`src/rtl/pipeline_stall_controller_if.sv`:
```
// Hazard/stall control bundle between the pipeline datapath and its stall sequencer.
// The master modport is the datapath side; the slave modport is the controller side.
interface pipeline_stall_controller_if;
  logic        id_ex_mem_read;
  logic [4:0]  id_ex_rd;
  logic [4:0]  if_id_rs1;
  logic [4:0]  if_id_rs2;
  logic        branch_taken;
  logic        dmem_req;
  logic        dmem_ready;
  logic        halt_req;
  logic        pc_write;
  logic        if_id_write;
  logic        if_id_flush;
  logic        id_ex_bubble;
  logic        pipe_freeze;
  logic        halted;
  logic        mem_timeout;
  logic [31:0] stall_cycles;
  logic [31:0] flush_cycles;

  modport master (
    output id_ex_mem_read, id_ex_rd, if_id_rs1, if_id_rs2,
           branch_taken, dmem_req, dmem_ready, halt_req,
    input  pc_write, if_id_write, if_id_flush, id_ex_bubble,
           pipe_freeze, halted, mem_timeout, stall_cycles, flush_cycles
  );

  modport slave (
    input  id_ex_mem_read, id_ex_rd, if_id_rs1, if_id_rs2,
           branch_taken, dmem_req, dmem_ready, halt_req,
    output pc_write, if_id_write, if_id_flush, id_ex_bubble,
           pipe_freeze, halted, mem_timeout, stall_cycles, flush_cycles
  );
endinterface

```
`src/rtl/pipeline_stall_controller.sv`:
```
// Prioritised hold/flush/bubble sequencer for the 5-stage pipeline (RUN/MEM_WAIT/DRAIN/HALTED).
// Define PERF_CNT_EN to build the saturating stall/flush cycle counters; otherwise they read 0.
module pipeline_stall_controller #(
  parameter int MEM_TIMEOUT  = 15,
  parameter int DRAIN_CYCLES = 3
) (
  input logic clk,
  input logic reset,
  pipeline_stall_controller_if.slave ctl
);

  typedef enum logic [1:0] {RUN, MEM_WAIT, DRAIN, HALTED} stateT;

  stateT      stateReg, stateNext;
  logic [7:0] waitCntReg, waitCntNext;
  logic [2:0] drainCntReg, drainCntNext;
  logic       memTimeoutReg, memTimeoutNext;

  logic loadUse, memStall, evalRun;
  logic pcWrite, ifIdWrite, ifIdFlush, idExBubble, pipeFreeze;

  assign loadUse = ctl.id_ex_mem_read && (ctl.id_ex_rd != 5'd0) &&
                   ((ctl.id_ex_rd == ctl.if_id_rs1) || (ctl.id_ex_rd == ctl.if_id_rs2));
  assign memStall = ctl.dmem_req && !ctl.dmem_ready;

  always_comb begin
    stateNext      = stateReg;
    waitCntNext    = waitCntReg;
    drainCntNext   = drainCntReg;
    memTimeoutNext = memTimeoutReg;
    evalRun        = 1'b0;
    pcWrite        = 1'b1;
    ifIdWrite      = 1'b1;
    ifIdFlush      = 1'b0;
    idExBubble     = 1'b0;
    pipeFreeze     = 1'b0;

    case (stateReg)
      RUN: begin
        if (memStall) begin
          pipeFreeze  = 1'b1;
          stateNext   = MEM_WAIT;
          waitCntNext = 8'd1;
        end else begin
          evalRun = 1'b1;
        end
      end
      MEM_WAIT: begin
        if (!ctl.dmem_ready) begin
          pipeFreeze = 1'b1;
          if (waitCntReg == 8'(MEM_TIMEOUT)) begin
            memTimeoutNext = 1'b1;
            stateNext      = HALTED;
          end else begin
            waitCntNext = waitCntReg + 8'd1;
          end
        end else begin
          evalRun     = 1'b1;
          stateNext   = RUN;
          waitCntNext = 8'd0;
        end
      end
      DRAIN: begin
        // A pending memory access still freezes the back end; the drain count waits for it.
        if (memStall) begin
          pipeFreeze = 1'b1;
        end else begin
          ifIdFlush  = 1'b1;
          idExBubble = 1'b1;
          if (drainCntReg == 3'(DRAIN_CYCLES)) begin
            stateNext = HALTED;
          end else begin
            drainCntNext = drainCntReg + 3'd1;
          end
        end
      end
      default: begin
        ifIdFlush  = 1'b1;
        idExBubble = 1'b1;
      end
    endcase

    if (pipeFreeze || stateReg == DRAIN || stateReg == HALTED) begin
      pcWrite   = 1'b0;
      ifIdWrite = 1'b0;
    end

    // Normal issue priority: branch flush beats load-use, which beats halt acceptance.
    if (evalRun) begin
      if (ctl.branch_taken) begin
        ifIdFlush  = 1'b1;
        idExBubble = 1'b1;
      end else if (loadUse) begin
        pcWrite    = 1'b0;
        ifIdWrite  = 1'b0;
        idExBubble = 1'b1;
      end else if (ctl.halt_req) begin
        pcWrite      = 1'b0;
        ifIdWrite    = 1'b0;
        ifIdFlush    = 1'b1;
        idExBubble   = 1'b1;
        stateNext    = DRAIN;
        drainCntNext = 3'd1;
      end
    end
  end

  always_ff @(posedge clk) begin
    if (reset) begin
      stateReg      <= RUN;
      waitCntReg    <= 8'd0;
      drainCntReg   <= 3'd0;
      memTimeoutReg <= 1'b0;
    end else begin
      stateReg      <= stateNext;
      waitCntReg    <= waitCntNext;
      drainCntReg   <= drainCntNext;
      memTimeoutReg <= memTimeoutNext;
    end
  end

  assign ctl.pc_write     = pcWrite;
  assign ctl.if_id_write  = ifIdWrite;
  assign ctl.if_id_flush  = ifIdFlush;
  assign ctl.id_ex_bubble = idExBubble;
  assign ctl.pipe_freeze  = pipeFreeze;
  assign ctl.halted       = (stateReg == HALTED);
  assign ctl.mem_timeout  = memTimeoutReg;

`ifdef PERF_CNT_EN
  logic [31:0] stallCntReg, flushCntReg;
  logic        stallEvt, flushEvt;

  assign stallEvt = pipeFreeze || (evalRun && !ctl.branch_taken && loadUse);
  assign flushEvt = evalRun && ctl.branch_taken;

  always_ff @(posedge clk) begin
    if (reset) begin
      stallCntReg <= '0;
      flushCntReg <= '0;
    end else begin
      if (stallEvt && stallCntReg != 32'hFFFF_FFFF) stallCntReg <= stallCntReg + 32'd1;
      if (flushEvt && flushCntReg != 32'hFFFF_FFFF) flushCntReg <= flushCntReg + 32'd1;
    end
  end

  assign ctl.stall_cycles = stallCntReg;
  assign ctl.flush_cycles = flushCntReg;
`else
  assign ctl.stall_cycles = '0;
  assign ctl.flush_cycles = '0;
`endif

endmodule

```
`src/flat_wrapper.sv`:
```
// flat-port wrapper written by rule: the top's interface ports become plain ports
module pipeline_stall_controller_flat 
#(
  parameter int MEM_TIMEOUT  = 15,
  parameter int DRAIN_CYCLES = 3
)
  (clk, reset, ctl_id_ex_mem_read, ctl_id_ex_rd, ctl_if_id_rs1, ctl_if_id_rs2, ctl_branch_taken, ctl_dmem_req, ctl_dmem_ready, ctl_halt_req, ctl_pc_write, ctl_if_id_write, ctl_if_id_flush, ctl_id_ex_bubble, ctl_pipe_freeze, ctl_halted, ctl_mem_timeout, ctl_stall_cycles, ctl_flush_cycles);
  pipeline_stall_controller_if ctl_i ();
  input logic clk;
  input logic reset;
  input wire logic [$bits(ctl_i.id_ex_mem_read)-1:0] ctl_id_ex_mem_read;
  input wire logic [$bits(ctl_i.id_ex_rd)-1:0] ctl_id_ex_rd;
  input wire logic [$bits(ctl_i.if_id_rs1)-1:0] ctl_if_id_rs1;
  input wire logic [$bits(ctl_i.if_id_rs2)-1:0] ctl_if_id_rs2;
  input wire logic [$bits(ctl_i.branch_taken)-1:0] ctl_branch_taken;
  input wire logic [$bits(ctl_i.dmem_req)-1:0] ctl_dmem_req;
  input wire logic [$bits(ctl_i.dmem_ready)-1:0] ctl_dmem_ready;
  input wire logic [$bits(ctl_i.halt_req)-1:0] ctl_halt_req;
  output wire logic [$bits(ctl_i.pc_write)-1:0] ctl_pc_write;
  output wire logic [$bits(ctl_i.if_id_write)-1:0] ctl_if_id_write;
  output wire logic [$bits(ctl_i.if_id_flush)-1:0] ctl_if_id_flush;
  output wire logic [$bits(ctl_i.id_ex_bubble)-1:0] ctl_id_ex_bubble;
  output wire logic [$bits(ctl_i.pipe_freeze)-1:0] ctl_pipe_freeze;
  output wire logic [$bits(ctl_i.halted)-1:0] ctl_halted;
  output wire logic [$bits(ctl_i.mem_timeout)-1:0] ctl_mem_timeout;
  output wire logic [$bits(ctl_i.stall_cycles)-1:0] ctl_stall_cycles;
  output wire logic [$bits(ctl_i.flush_cycles)-1:0] ctl_flush_cycles;
  assign ctl_i.id_ex_mem_read = ctl_id_ex_mem_read;
  assign ctl_i.id_ex_rd = ctl_id_ex_rd;
  assign ctl_i.if_id_rs1 = ctl_if_id_rs1;
  assign ctl_i.if_id_rs2 = ctl_if_id_rs2;
  assign ctl_i.branch_taken = ctl_branch_taken;
  assign ctl_i.dmem_req = ctl_dmem_req;
  assign ctl_i.dmem_ready = ctl_dmem_ready;
  assign ctl_i.halt_req = ctl_halt_req;
  assign ctl_pc_write = ctl_i.pc_write;
  assign ctl_if_id_write = ctl_i.if_id_write;
  assign ctl_if_id_flush = ctl_i.if_id_flush;
  assign ctl_id_ex_bubble = ctl_i.id_ex_bubble;
  assign ctl_pipe_freeze = ctl_i.pipe_freeze;
  assign ctl_halted = ctl_i.halted;
  assign ctl_mem_timeout = ctl_i.mem_timeout;
  assign ctl_stall_cycles = ctl_i.stall_cycles;
  assign ctl_flush_cycles = ctl_i.flush_cycles;
  pipeline_stall_controller #(.MEM_TIMEOUT(MEM_TIMEOUT), .DRAIN_CYCLES(DRAIN_CYCLES)) u_core (.clk(clk), .reset(reset), .ctl(ctl_i));
endmodule
```
`config.mk`:
```
export PLATFORM = ihp-sg13g2
export DESIGN_NAME = pipeline_stall_controller_flat
export DESIGN_NICKNAME = d
export VERILOG_FILES = /design/src/rtl/pipeline_stall_controller_if.sv /design/src/rtl/pipeline_stall_controller.sv /design/src/flat_wrapper.sv
export SDC_FILE = /design/constraint.sdc
export NUM_CORES = 1
export LEC_CHECK = 0
export ABC_CLOCK_PERIOD_IN_PS = 1550
export BUFFER_PORTS_ARGS = -buffer_cell sg13g2_buf_2
export CORE_UTILIZATION = 46
export CTS_BUF_LIST = sg13g2_buf_2 sg13g2_buf_4 sg13g2_buf_8
export CTS_CLUSTER_SIZE = 7
export DETAILED_ROUTE_END_ITERATION = 8
export PLACE_DENSITY = 0.83
export SYNTH_ARGS = -nofsm -noshare
export SYNTH_HDL_FRONTEND = slang
export SYNTH_SLANG_ARGS = --single-unit
```
`constraint.sdc`:
```
create_clock -name clk -period 1.55 [get_ports clk]
set_clock_uncertainty 0.15 [all_clocks]
set_input_delay 0.3875 -clock clk [delete_from_list [all_inputs] [get_ports clk]]
set_output_delay 0.3875 -clock clk [all_outputs]
set_load 0.005 [all_outputs]
```
==> impl_metrics.ini, run 1 <==
[outcome]
status = complete, but fails checks
failed_checks = negative setup slack

[critical_path]
crit_fanout = 4
startpoint = ctl_id_ex_rd[4]
r2r-start = u_core.stateReg[0]$_SDFF_PP0_
ff2ff_setup_slack_ns = 0.28
required_ns = 1.01
cp-end-kind = primary output
cp-start-kind = primary input
arrival_ns = 1.13
worstReg2RegEnd = u_core.waitCntReg[2]$_SDFFE_PP0P_
r2r.worst_path.cells = 5
critical_path_class = in2out

[timing]
drv_fanout = 0
hold_violations = 0
worst_pin_slew_ns = 0.279
relSlewSlack = 0.889
setup_slack_ns = -0.122
rsz0062_at_grt = yes
slew_viol_final = 0
period_share = 1.08
max_freq_ghz = 0.598
fin_hold_ws_ns = 0.163
fin_crit_ns = 1.67
finalSetupViolations = 4

[cts]
root_buffer = buf_4
numCtsBuffers = 3
insertion_delay_ns = 0.17
clkSinkCount = 14
clockBufferDepth = 2
clk_pin_slew_ns = 0.05
post-cts-setup-buffers = 0
h-tree-depth = 1
cts_tree = done
hold_buffers = 0

[yosys]
synth_top_area_cell = dfrbpq_1
synth-simple-area-share = 0.228
ys.warnings.count = 1
synth_area_mm2 = 0.00230
synthMuxAreaShare = 0.00790
synth-xor-area-share = 0.101
synth_comb_area_leader = buffers and inverters
ys_seq_area_frac = 0.299
synth_compound_gate_area_share = 0.121
synthCells = 196
yosysTopAreaCellShare = 0.299
ys_types = 28
syn_avg_cell_area_um2 = 11.7
synth_seq_cells = 14
netlist_top_cells_area = dfrbpq_1, buf_1, xor2_1

[die]
core_area_mm2 = 0.00477
ios = 93
die-area_mm2 = 0.0112
die_width_um = 106
die_h_um = 106
initial_utilization = 0.482
rows = 18
taps = 0

[place]
dp_cells = 250
place_congestion = 0.564
dpl.hpwl_um = 4300
port_buffers = 28

[drt]
wl_um = 5050
ant_nets = 0
dr.pass1.iters = 4
routedWlPerCell_um = 20.0
drt_iter0_drc = 64
avgViaCountPerCell = 4.47
drc_errors = 0
via_count = 1131

[hold_path]
hold_start = u_core.waitCntReg[3]$_SDFFE_PP0P_
min_to = u_core.waitCntReg[3]$_SDFFE_PP0P_
min_path_cells = 2
worstHoldPathType = reg2reg

[finish]
antenna_cells = 0
final_nets = 277
stdcell_count = 253
nFillCells = 260
area_growth_pct = 26.5
drive_gt1_frac = 0.146

[global_route]
grt_pass1_vias = 1188
antenna_found_initial = 0
grt_overflow = 0
grt_pass1_wl_um = 7520
grt_max_degree = 9
track_usage = 0.0609

[pwr]
power.total_uw = 843
vdd_ir_drop_max_v = 0.00218
power_density_mw_per_mm2 = 290
leakagePower_uw = 0.129

[run]
drv_cap = 0
layout by cell type, fill, tap and decap left out, types with 2 or more instances in the layout:
master,Yosys,routed
tielo,1,64
buf_2,2,25
buf_1,65,16
nor2_1,16,15
dfrbpq_1,14,14
tiehi,1,14
o21ai_1,12,12
inv_1,10,10
xor2_1,10,10
nor3_1,12,10
a21oi_1,9,8
nand3_1,7,7
xnor2_1,6,6
nand2_1,5,5
a21o_1,4,4
nor2b_1,4,4
nand2b_1,3,3
buf_4,0,3
and2_1,2,2
nor3_2,0,2
a22oi_1,2,2
or4_1,2,2
nor4_1,2,2
buf_8,0,2
buf_16,0,2
critical path, cell delays in order:
cell     delay (ns)
buf_16         0.06
or4_1          0.21
o21ai_1        0.19
a21o_1         0.17
a21oi_2        0.03
buf_2          0.08
timing repair:
item / 4_1_cts / 5_1_grt
resized for setup: 5 / 6
pin swaps: 5 / 12
endpoints found under the setup margin: 4 / 4
synthesized netlist by cell type:
master / n
and2_1: 2
nor4_1: 2
a21oi_1: 9
o21ai_1: 12
dfrbpq_1: 14
a22oi_1: 2
nand2_1: 5
or2_1: 1
buf_1: 65
nand3b_1: 1
nand3_1: 7
nand4_1: 1
buf_2: 2
tiehi: 1
nor4_2: 1
nand2b_1: 3
tielo: 1
a221oi_1: 1
nor2b_1: 4
inv_1: 10
xnor2_1: 6
and3_1: 1
or4_1: 2
xor2_1: 10
nor2_1: 16
nor3_1: 12
mux2_1: 1
a21o_1: 4
stage by stage:
stage	util	TNS, ns	setup WS (ns)	instance area (um2)
after floorplan	-	0	0.000620	2850
after global placement	0.574	-0.338	-0.0953	2740
after detailed placement	0.574	-0.442	-0.120	2740
after CTS	0.599	-0.380	-0.104	2850
after global routing	0.610	-0.545	-0.166	2910
final	0.610	-0.339	-0.122	2910
power by group:
part           total (uW)  switching [uW]  internal, uW
clock                 143            71.7          71.5
combinational         183            99.8          82.9
sequential            517            11.0           506
total                 843             182           661
layer usage:
metal   routed length [um]  track usage  vias to the layer above  share of wire
Metal1                   -            -                      631              -
Metal2                2930        0.172                      490           0.58
Metal3                2000       0.0831                       10           0.40
Metal4                 119            0                        0          0.024
Metal5                   0            0                        -              0
registers in the layout, indices dropped and copies added (netlist names):
register                flops
u_core.waitCntReg           8
u_core.drainCntReg          3
u_core.stateReg             2
u_core.ctl.mem_timeout      1
worst max-delay path by stage:
stage,to,cells past startpoint
floorplan,ctl_pc_write,5
finish,ctl_id_ex_bubble,6
detailed placement,ctl_id_ex_bubble,6
global placement,ctl_if_id_write,7
CTS,ctl_id_ex_bubble,6
global route,ctl_id_ex_bubble,6
logic make-up after synthesis:
logic type      count (synthesis)
other cells                     2
xor+xnor                       16
buf+inv                        77
flops                          14
mux                             1
simple gates                   58
compound gates                 28
area by class of cell:
| type | instances | area [um2] | area share |
|---|---|---|---|
| Sequential cell | 14 | 686 | 0.236 |
| Inverter | 10 | 54.4 | 0.0187 |
| Multi-Input combinational cell | 103 | 1080 | 0.370 |
| Timing Repair Buffer | 45 | 481 | 0.165 |
| Tie cell | 78 | 566 | 0.195 |
| Clock buffer | 3 | 43.5 | 0.0150 |
Note: power is estimated with default switching activity, not from simulation.
==> run 2: changes to the inputs <==
Settings changed: SETUP_SLACK_MARGIN set to 0.1.
==> impl_metrics.ini, run 2 (same netlist as run 1, synthesis figures left out) <==
[pwr]
p_int_uw = 669
power.net_switching_uw = 188
power_frac_seq = 0.605
vdd_ir_drop_max_v = 0.00257
power_density_mw_per_mm2 = 285
power.share.clock = 0.166
leakagePower_uw = 0.124
power.total_uw = 857
switching_share = 0.219
p_comb_frac = 0.229

[drt]
wl_metal3_um = 2010
wl_metal2_um = 3060
ant_nets = 0
via_count = 1177
top_layer_used = Metal4
routedWlPerCell_um = 20.2
dr.pass1.iters = 4
drc_errors = 0
drt_iter0_drc = 93
avgViaCountPerCell = 4.49
detailroute.wirelength.metal4_um = 225
wl_um = 5300

[timing]
finalSetupViolations = 8
drv_fanout = 0
rsz0062_at_grt = yes
worst_pin_slew_ns = 0.263
slew_viol_final = 0
fin_hold_ws_ns = 0.169
period_share = 1.11
max_freq_ghz = 0.582
relSlewSlack = 0.895
setup_slack_ns = -0.167
hold_violations = 0
fin_crit_ns = 1.72

[cts]
hold_buffers = 0
cts_tree = done
clkSinkCount = 14
root_buffer = buf_4
numCtsBuffers = 3
clockBufferDepth = 2
h-tree-depth = 1
insertion_delay_ns = 0.17
clk_pin_slew_ns = 0.05

[finish]
nFillCells = 249
area_growth_pct = 31.0
layout_common_cells = tielo, buf_2, buf_1, nor2_1
drive_gt1_frac = 0.168
largest_registers = u_core.waitCntReg (8), u_core.drainCntReg (3), u_core.stateReg (2)
antenna_cells = 0
top_register = u_core.waitCntReg
finish.utilization = 0.631
final_common_cell = tielo
final_nets = 286
largest_reg_flops = 8

[critical_path]
arrival_ns = 1.18
r2r.worst_path.cells = 5
worstReg2RegEnd = u_core.drainCntReg[1]$_SDFF_PP0_
startpoint = ctl_id_ex_rd[0]
ff2ff_setup_slack_ns = 0.32
cp-end-kind = primary output
cp-start-kind = primary input
crit_fanout = 3
r2r-start = u_core.stateReg[1]$_SDFF_PP0_
required_ns = 1.01
timing.critical_path.to = ctl_if_id_write
critical_path_class = in2out

[die]
ios = 93
taps = 0
rows = 18
die_width_um = 106
initial_utilization = 0.482
die_h_um = 106
die-area_mm2 = 0.0112
core_area_mm2 = 0.00477

[global_route]
grt_pass1_vias = 1164
grt_max_degree = 9
grt_pass1_wl_um = 7260
antenna_found_initial = 0
track_usage = 0.0596
grt_overflow = 0

[place]
place_congestion = 0.545
dpl.hpwl_um = 4170
port_buffers = 28

[hold_path]
min_path_cells = 2
worstHoldPathType = reg2reg

[outcome]
status = complete, but fails checks
failed_checks = negative setup slack

[run]
drv_cap = 0
run 2: per-stage QoR:
step           instance area (um2)  instances  setup WS (ns)  setup TNS, ns
2_1_floorplan                 2850        272        0.00112              0
3_3_place_gp                  2740        250        -0.0793         -0.290
3_5_place_dp                  2740        250         -0.110         -0.377
4_1_cts                       2860        254        -0.0913         -0.342
5_1_grt                       3010        262         -0.215          -1.18
6_report                      3010        262         -0.167         -0.730
run 2: area by class of cell:
type,count,area (um2),area share
Clock buffer,3,43.5,0.0145
Timing Repair Buffer,54,570,0.189
Sequential cell,14,686,0.228
Multi-Input combinational cell,103,1090,0.362
Inverter,10,54.4,0.0181
Tie cell,78,566,0.188
run 2: metal layers:
| layer | vias up | track usage |
|---|---|---|
| Metal1 | 647 | - |
| Metal2 | 491 | 0.166 |
| Metal4 | 0 | 0 |
| Metal5 | - | 0 |
| Metal3 | 39 | 0.0834 |
run 2: repair_timing:
action / CTS / global route
hold endpoints to repair: 0 / 0
setup endpoints to repair: 4 / 5
setup buffers: 1 / 8
pin swaps: 8 / 10
gates resized for setup: 5 / 12
run 2: how the worst min path moves through the flow:
stage / start / to
2_1_floorplan: u_core.waitCntReg[3]$_SDFFE_PP0P_ / u_core.waitCntReg[3]$_SDFFE_PP0P_
3_3_place_gp: u_core.ctl.mem_timeout$_SDFFE_PP0P_ / u_core.ctl.mem_timeout$_SDFFE_PP0P_
3_5_place_dp: u_core.ctl.mem_timeout$_SDFFE_PP0P_ / u_core.ctl.mem_timeout$_SDFFE_PP0P_
4_1_cts: u_core.waitCntReg[3]$_SDFFE_PP0P_ / u_core.waitCntReg[3]$_SDFFE_PP0P_
5_1_grt: u_core.waitCntReg[3]$_SDFFE_PP0P_ / u_core.waitCntReg[3]$_SDFFE_PP0P_
6_report: u_core.waitCntReg[3]$_SDFFE_PP0P_ / u_core.waitCntReg[3]$_SDFFE_PP0P_
run 2: power by group through the flow:
stage | Clock [uW] | Sequential (uW) | Combinational [uW]
2_1_floorplan | 0 | 520 | 129
3_3_place_gp | 0 | 523 | 155
3_5_place_dp | 0 | 524 | 158
4_1_cts | 150 | 517 | 169
5_1_grt | 163 | 518 | 220
6_report | 142 | 518 | 197
run 2: worst max-delay path: stages:
cell and delay (ns):
buf_16 0.05, buf_8 0.06, xor2_1 0.12, nor2_1 0.06, a22oi_1 0.17, buf_2 0.15
nor3_2 0.04, nor2_2 0.06, buf_2 0.08
